$ cat src/rtl/pll_lock_pkg.sv
// Shared lock-monitor definitions: state encoding (also used by globalController
// status registers) and the default filter threshold.
package pll_lock_pkg;

    typedef enum logic [1:0] {
        UNLOCKED = 2'd0,
        LOCKED   = 2'd1,
        CHECK    = 2'd2,
        ILLEGAL  = 2'd3
    } lockState_t;

    localparam logic [3:0] DEFAULT_THR = 4'd8;

endpackage

$ cat src/rtl/bit_synchronizer.sv
// Single-bit synchroniser chain, STAGES flops deep, async active-low reset to 0.
// STAGES == 0 degenerates to a wire for already-synchronous sources.
module bit_synchronizer #(
    parameter int STAGES = 2
) (
    input  logic clk,
    input  logic rstn,
    input  logic d,
    output logic q
);

    if (STAGES == 0) begin : gNoSync
        assign q = d;
    end else begin : gSync
        logic [STAGES-1:0] ff;

        always_ff @(posedge clk or negedge rstn) begin
            if (!rstn) begin
                ff <= '0;
            end else begin
                ff[0] <= d;
                for (int i = 1; i < STAGES; i++) ff[i] <= ff[i-1];
            end
        end

        assign q = ff[STAGES-1];
    end

endmodule

$ cat src/rtl/pll_lock_monitor.sv
// Debounced PLL lock status with lock/relock/unlock hysteresis, selectable
// instant-lock source, saturating loss-of-lock counter and unlock event pulse.
module pll_lock_monitor
    import pll_lock_pkg::*;
#(
    parameter int NSRC        = 2,
    parameter int SELW        = 1,
    parameter int THR_W       = 4,
    parameter int CNT_W       = 8,
    parameter int SYNC_STAGES = 2
) (
    input  logic             clk40,
    input  logic             rstn,
    input  logic [NSRC-1:0]  instLockIn,
    input  logic [SELW-1:0]  sel,
    input  logic [THR_W-1:0] lockThr,
    input  logic [THR_W-1:0] relockThr,
    input  logic [THR_W-1:0] unlockThr,
    input  logic             clrCount,
    output logic [1:0]       state,
    output logic             instantLock,
    output logic             locked,
    output logic [CNT_W-1:0] lossOfLockCount,
    output logic             unlockPulse
);

    lockState_t       stateReg, stateNext;
    logic [NSRC-1:0]  syncLock;
    logic [SELW-1:0]  selEff, selReg;
    logic             selBit, selChanged, lossEvent;
    logic [THR_W-1:0] goodCnt, badCnt, goodNext, badNext, goodSat, badSat;
    logic [THR_W:0]   goodInc, badInc;

    // Zero threshold behaves as one so a transition always needs at least one sample.
    function automatic logic [THR_W:0] thrEff(input logic [THR_W-1:0] thr);
        return (thr == '0) ? (THR_W+1)'(1) : {1'b0, thr};
    endfunction

    bit_synchronizer #(.STAGES(SYNC_STAGES)) uSync [NSRC-1:0] (
        .clk  (clk40),
        .rstn (rstn),
        .d    (instLockIn),
        .q    (syncLock)
    );

    assign selEff = (int'(sel) >= NSRC) ? '0 : sel;

    always_comb begin
        selBit = 1'b0;
        for (int i = 0; i < NSRC; i++)
            if (selEff == SELW'(i)) selBit = syncLock[i];
    end

    always_ff @(posedge clk40 or negedge rstn) begin
        if (!rstn) begin
            instantLock <= 1'b0;
            selReg      <= '0;
        end else begin
            instantLock <= selBit;
            selReg      <= sel;
        end
    end

    assign selChanged = (sel != selReg);
    assign goodInc    = {1'b0, goodCnt} + (THR_W+1)'(1);
    assign badInc     = {1'b0, badCnt} + (THR_W+1)'(1);
    assign goodSat    = (&goodCnt) ? goodCnt : goodCnt + THR_W'(1);
    assign badSat     = (&badCnt) ? badCnt : badCnt + THR_W'(1);

    // State register
    always_ff @(posedge clk40 or negedge rstn) begin
        if (!rstn) stateReg <= UNLOCKED;
        else       stateReg <= stateNext;
    end

    // Next-state and run-counter update
    always_comb begin
        stateNext = stateReg;
        goodNext  = goodCnt;
        badNext   = badCnt;
        lossEvent = 1'b0;
        if (selChanged) begin
            goodNext = '0;
            badNext  = '0;
        end else begin
            case (stateReg)
                UNLOCKED: begin
                    badNext = '0;
                    if (!instantLock) begin
                        goodNext = '0;
                    end else if (goodInc >= thrEff(lockThr)) begin
                        stateNext = LOCKED;
                        goodNext  = '0;
                    end else begin
                        goodNext = goodSat;
                    end
                end
                LOCKED: begin
                    goodNext = '0;
                    badNext  = '0;
                    if (!instantLock) begin
                        stateNext = CHECK;
                        badNext   = THR_W'(1);
                    end
                end
                CHECK: begin
                    if (instantLock) begin
                        if (goodInc >= thrEff(relockThr)) begin
                            stateNext = LOCKED;
                            goodNext  = '0;
                            badNext   = '0;
                        end else begin
                            goodNext = goodSat;
                        end
                    end else begin
                        // Bad cycles accumulate across good runs; only relock clears them.
                        goodNext = '0;
                        if (badInc >= thrEff(unlockThr)) begin
                            stateNext = UNLOCKED;
                            badNext   = '0;
                            lossEvent = 1'b1;
                        end else begin
                            badNext = badSat;
                        end
                    end
                end
                default: begin
                    stateNext = UNLOCKED;
                    goodNext  = '0;
                    badNext   = '0;
                end
            endcase
        end
    end

    // Outputs
    always_comb begin
        locked = (stateReg == LOCKED) || (stateReg == CHECK);
        state  = stateReg;
    end

    always_ff @(posedge clk40 or negedge rstn) begin
        if (!rstn) begin
            goodCnt         <= '0;
            badCnt          <= '0;
            unlockPulse     <= 1'b0;
            lossOfLockCount <= '0;
        end else begin
            goodCnt     <= goodNext;
            badCnt      <= badNext;
            unlockPulse <= lossEvent;
            if (clrCount)
                lossOfLockCount <= lossEvent ? CNT_W'(1) : '0;
            else if (lossEvent && !(&lossOfLockCount))
                lossOfLockCount <= lossOfLockCount + CNT_W'(1);
        end
    end

endmodule

$ cat config.mk
export PLATFORM = asap7
export DESIGN_NAME = pll_lock_monitor
export DESIGN_NICKNAME = d
export VERILOG_FILES = /design/src/rtl/pll_lock_pkg.sv /design/src/rtl/bit_synchronizer.sv /design/src/rtl/pll_lock_monitor.sv
export SDC_FILE = /design/constraint.sdc
export NUM_CORES = 1
export LEC_CHECK = 0
export ABC_AREA = 1
export BUFFER_PORTS_ARGS = -buffer_cell BUFx4_ASAP7_75t_R
export CAP_MARGIN = 25
export CORE_MARGIN = 2.5
export CORE_UTILIZATION = 44
export CORNER = WC
export CTS_CLUSTER_DIAMETER = 30
export DETAILED_ROUTE_END_ITERATION = 12
export PLACE_DENSITY = 0.65
export SLEW_MARGIN = 20
export SYNTH_ARGS = -nofsm -noshare
export SYNTH_HDL_FRONTEND = slang
export SYNTH_SLANG_ARGS = --single-unit
$ cat constraint.sdc
# times in ps, capacitances in fF
create_clock -name clk40 -period 1130 [get_ports clk40]
set_input_delay 226 -clock clk40 [delete_from_list [all_inputs] [get_ports clk40]]
set_output_delay 226 -clock clk40 [all_outputs]
set_load 1 [all_outputs]
After elaboration in Yosys (flattened, before gate mapping)
Index checks and enable logic that the tools add are counted.
Widths: inputs -> output; s select.
{ "classes": {"addsub": 5, "magnitude_cmp": 3, "eq_ne": 10, "n_mux": 32, "bitwise_logic": 1, "n_reduce_logical": 13} }
{ "op_table": {"columns": ["cell", "n"], "rows": [
  ["$mux 4", 14],
  ["$mux 8", 2],
  ["$pmux 4 s2", 2],
  ["$ge 5x4->1", 3],
  ["$logic_not 4->1", 3],
  ["$mux 2", 6],
  ["$add 4x1->5 const B", 2],
  ["$add 4x1->4 const B", 2],
  ["$add 8x1->8 const B", 1],
  ["$reduce_and 4->1", 2],
  ["$reduce_and 8->1", 1],
  ["$mux 1", 7],
  ["$ne 2x2->1 const B", 3],
  ["$ne 3x3->1 const B", 2],
  ["$pmux 2 s3", 1],
  ["$reduce_and 6->1", 1],
  ["$ne 5x5->1 const B", 1],
  ["$ne 4x4->1 const B", 1],
  ["$eq 2x1->1 const B", 1],
  ["$eq 2x2->1 const B", 1],
  ["$logic_not 2->1", 1],
  ["$reduce_and 2->1", 1],
  ["$reduce_bool 2->1", 1],
  ["$logic_and 1x1->1", 1],
  ["4 further kinds", 4]
]} }
{ "totals": {"reg_bits": 25, "input_bits": 18, "out_inout_bits": 13, "wordCells": 73} }

Depth between registers and ports, before layout
{ "depth": {"ltp_word": 10, "ltp_mapped": 11, "mapped_depth_nobuf": 10} }

Hierarchy
Synthesis repeated with hierarchy kept, for this count alone.
{ "hier_totals": {"hier_cells": 227, "hier_area_um2": 28.606} }
{ "by_module_without_submodules": {"columns": ["module", "n_inst", "cells_per_inst", "area_per_inst_um2", "seq_area_each_um2"], "rows": [
  ["pll_lock_monitor", 1, 217, 26.711, 7.961],
  ["bit_synchronizer", 2, 5, 0.948, 0.758]
]} }

Worst setup path before layout
Ideal clock, no wire load.
{ "synth_path": {"path_type": "input-to-reg", "startpoint": "input port unlockThr[3]", "endpoint": "register lossOfLockCount[0]", "setup_ps": 36.9, "t_arrival_ps": 522.6, "required_time_ps": 1093.1, "path_slack_ps": 570.5, "path_stages": 9, "path_buffers": 0, "path_cell_list": "INVx1 -> FAx1 -> AOI21x1 -> INVx2 -> NOR2x1 -> AOI21x1 -> NOR2x2 -> OAI21x1 -> XOR2x1"} }
{ "synth_between": {"elab_chain_cells": 9} }
{ "synth_lines": {"columns": ["item", "line_no", "source"], "rows": [
  ["start: declaration", "pll_lock_monitor.sv:18", "input logic [THR_W-1:0] unlockThr,"],
  ["$logic_not 4->1", "pll_lock_monitor.sv:36", "return (thr == '0) ? (THR_W+1)'(1) : {1'b0, thr};"],
  ["$mux 4 (*)", "pll_lock_monitor.sv:36", null],
  ["$ge 5x4->1 (*)", "pll_lock_monitor.sv:118", "if (badInc >= thrEff(unlockThr)) begin"],
  ["$mux 1 (*)", "pll_lock_monitor.sv:118", null],
  ["$mux 1 (*)", "pll_lock_monitor.sv:107", "if (instantLock) begin"],
  ["$mux 1 (*)", "pll_lock_monitor.sv:86", "case (stateReg)"],
  ["$mux 1 (*)", "pll_lock_monitor.sv:82", "if (selChanged) begin"],
  ["via lossEvent", "pll_lock_monitor.sv:30", "logic selBit, selChanged, lossEvent;"],
  ["$mux 1 or $logic_and 1x1->1 (tied branches)", "pll_lock_monitor.sv:153, pll_lock_monitor.sv:154", null],
  ["$mux 8 or $reduce_bool 2->1 (tied branches)", null, null],
  ["end signal: assignment", "pll_lock_monitor.sv:153", "lossOfLockCount <= lossEvent ? CNT_W'(1) : '0;"],
  ["end signal: assignment", "pll_lock_monitor.sv:155", "lossOfLockCount <= lossOfLockCount + CNT_W'(1);"],
  ["end: declaration", "pll_lock_monitor.sv:23", "output logic [CNT_W-1:0] lossOfLockCount,"]
]} }
The timed path passes the listed nets; every way through them passes the cells marked *.
A chain may end at the register's enable or synchronous reset.

Worst setup path in the final report
{ "layout_path": {"startpoint": "register badCnt[0]", "endpoint": "register lossOfLockCount[3]"} }
{ "layout_between": {"elab_chain_cells": 8} }
{ "layout_lines": {"columns": ["item", "line_no", "source"], "rows": [
  ["start: declaration", "pll_lock_monitor.sv:31", "logic [THR_W-1:0] goodCnt, badCnt, goodNext, badNext, goodSat, badSat;"],
  ["start signal: assignment", "pll_lock_monitor.sv:150", "badCnt <= badNext;"],
  ["$add 4x1->5", "pll_lock_monitor.sv:66", "assign badInc = {1'b0, badCnt} + (THR_W+1)'(1);"],
  ["$ge 5x4->1", "pll_lock_monitor.sv:118", null],
  ["$mux 1", "pll_lock_monitor.sv:118", null],
  ["$mux 1", "pll_lock_monitor.sv:107", null],
  ["$mux 1", "pll_lock_monitor.sv:86", null],
  ["$mux 1", "pll_lock_monitor.sv:82", null],
  ["$logic_and 1x1->1", "pll_lock_monitor.sv:154", "else if (lossEvent && !(&lossOfLockCount))"],
  ["$reduce_bool 2->1 (no source line)", null, null]
]} }
No other way between the ends.

==> impl_metrics.json <==
{
  "status": "finished, final reports clean",
  "layout.cells.non_filler": 328,
  "initial_core_util": 0.471,
  "clockBufferDepth": 2,
  "die_h_um": 13.0,
  "async_reset_ff_frac": 1.00,
  "numCtsBuffers": 3,
  "grt_pass1_wl_um": 820,
  "worst_slew_pin_slew_ps": 165,
  "max-cap-violations": 0,
  "pin_count": 31,
  "cts_tree": "done",
  "rows": 28,
  "wire_per_inst_um": 1.50,
  "multi_input_area_um2": 15.6,
  "synthTopCellsByCount": "46 x INVx1, 25 x DFFASRHQNx1, 25 x NOR2x1",
  "cts_setup_buffers": 0,
  "hp-start": "uSync[0].gSync.ff[0]",
  "fin_crit_sh": 0.519,
  "critPathLaunch": "badCnt[0]",
  "finalClockSkew_ps": 8.15,
  "core-area_um2": 60.0,
  "crit_top_cell": "AOI21x1",
  "area_growth_pct": 18.2,
  "seqCellArea_um2": 9.48,
  "startpoint_type": "flip-flop",
  "dieWidth_um": 13.0,
  "cp_data_required_time_ps": 1179,
  "cp_max_fo": 6,
  "place_area_um2": 33.1,
  "cellPowerDensity_mw_per_mm2": 1670,
  "hpwl_um": 426,
  "grt.total_usage": 0.0374,
  "synth_top_area_frac": 0.335,
  "synth.most_common_cell": "INVx1",
  "yosysTopAreaCell": "DFFASRHQNx1",
  "arrival_ps": 636,
  "crit_type": "flip-flop to flip-flop",
  "peakVddDrop_mv": 0.540,
  "drive_above_1_share": 0.228,
  "grt_max_degree": 26,
  "min_path_cells": 1,
  "hold_class": "flip-flop to flip-flop",
  "routed_wl_um": 491,
  "drtIter0Drc": 68,
  "dr.pass1.iters": 2,
  "num_vias": 1815,
  "seq_area_frac_synth": 0.335,
  "timing.rr.start": "badCnt[0]",
  "dp.cells": 324,
  "path_clk_slew_ps": 69,
  "synth_area_leaders": "DFFASRHQNx1 34%, AOI21x1 9.5%, OAI21x1 9.1%",
  "setup_tns_ps": 0,
  "clock_tree.root_cell": "BUFx2",
  "cts_resized": 0,
  "cts.sinks": 25,
  "grt_setup_unrepaired": "no",
  "dieArea_um2": 169,
  "min_to": "uSync[0].gSync.ff[1]",
  "endpoint_kind": "flip-flop",
  "drc": 0,
  "maxSlewViolCount": 0,
  "antenna_cells": 0,
  "setup_viol": 0,
  "ff2ff_setup_slack_ps": 543,
  "final_util": 0.557,
  "reg2reg_to": "lossOfLockCount[3]",
  "ys.flop_type": "DFFASRHQNx1",
  "cts_hold_buffers": 0,
  "htreeDepth": 1,
  "fin_nets": 292,
  "p_leak_nw": 334,
  "reg2reg_depth": 9,
  "synth-seq-cells": 25,
  "layout_min_cycle_time_ps": 587,
  "ant_nets": 0,
  "numPortBuffers": 30,
  "synth_cell_type_count": 30,
  "place_congestion": 0.548,
  "design_area_um2": 33.4,
  "critPathSlowestCell": "DFFASRHQNx1",
  "finalHoldViolCount": 0,
  "nFillCells": 353,
  "max_slew_margin": 0.484,
  "syn-instance-count": 219,
  "vias_per_cell": 5.53,
  "grt_pass1_vias": 1721,
  "synth_area_um2": 28.3,
  "clk_latency_ps": 76,
  "overflow": 0,
  "cpPeakStageDelay_ps": 167,
  "ys_warn_count": 1,
  "path_cells": "NOR3x2 -> FAx1 -> AOI21x1 -> INVx2 -> NOR2x1 -> AOI21x1 -> NOR3x2 -> AOI21x1 -> NOR2x1",
  "syn_avg_cell_area_um2": 0.129,
  "fmax_mhz": 1700
}
-- state kept, by name, summed over array words and instances, names as in the netlist --
| name | cells |
|---|---|
| lossOfLockCount | 8 |
| badCnt | 4 |
| goodCnt | 4 |
| uSync.gSync.ff | 4 |
| state | 2 |
| instantLock | 1 |
| selReg | 1 |
| unlockPulse | 1 |
-- final cells by class --
class,count,area share
Multi-Input combinational cell,138,0.467
Sequential cell,25,0.283
Timing Repair Buffer,30,0.0916
Inverter,50,0.0676
Tap cell,56,0.0488
Tie cell,25,0.0327
Clock buffer,3,0.00654
Clock inverter,1,0.00262
-- cells in the final DEF, fill, tap and decap left out, drive strengths merged --
cell type  netlist  layout
DFFASRHQN       25      25
AOI22            1       1
OAI22            1       1
OR3              6       6
AND3             2       2
AO21             3       3
OA21             1       1
FA               1       1
XOR2             4       4
NOR3             2       2
NAND3            7       7
TIEHI            1      25
INV             50      51
BUF              5      33
NAND2           22      22
AOI21           23      23
XNOR2            3       3
NOR2            30      30
OAI21           22      22
AND4             1       1
AND2             9       9
-- layer usage --
layer	track usage	vias up	share of wire	wire length (um)
M1	-	743	-	-
M2	0.0834	985	0.38	188
M3	0.0653	65	0.45	220
M4	0.0238	22	0.13	62
M5	0.0117	0	0.039	19
M6	0	0	0	0
M7	0	-	0	0
-- stage by stage --
stage	hold slack, ps	worst slack, ps	power [mW]
2_1_floorplan	67.2	570	0.0428
3_3_place_gp	67.3	512	0.0478
3_5_place_dp	68.0	506	0.0477
4_1_cts	65.4	539	0.0567
5_1_grt	68.1	517	0.0588
6_report	65.2	543	0.0559
-- cells by family (layout without fill, tap and decap cells) --
family / count (synthesis) / after routing / synth area share
adders and majority gates: 1 / 1 / 0.00722
buffers and inverters: 55 / 84 / 0.112
other: 1 / 25 / 0.00155
DFF: 25 / 25 / 0.335
and+or+nand+nor: 79 / 79 / 0.294
xor gates and xnor gates: 7 / 7 / 0.0412
AOI/OAI and AO/OA: 51 / 51 / 0.209
-- worst max path at each step --
stage | slack [ps] | to
5_1_grt | 517 | lossOfLockCount[3]
3_5_place_dp | 506 | lossOfLockCount[3]
6_report | 543 | lossOfLockCount[3]
3_3_place_gp | 512 | lossOfLockCount[0]
2_1_floorplan | 570 | lossOfLockCount[0]
4_1_cts | 539 | lossOfLockCount[3]
-- report_power, final --
| group | leakage, nW | switching (mW) | internal [mW] |
|---|---|---|---|
| registers | 50.2 | 0.00339 | 0.0155 |
| clock network | 4.24 | 0.00641 | 0.00256 |
| logic | 280 | 0.0153 | 0.0123 |
-- critical path, delay by kind of cell, from the launching register on --
kind / cells / cell delay (ps)
and+or+nand+nor: 4 / 158
buffers and inverters: 1 / 17
AOI/OAI and AO/OA: 3 / 113
adders and majority gates: 1 / 100
DFF: 1 / 167
Note: power is estimated with default switching activity, not from simulation.
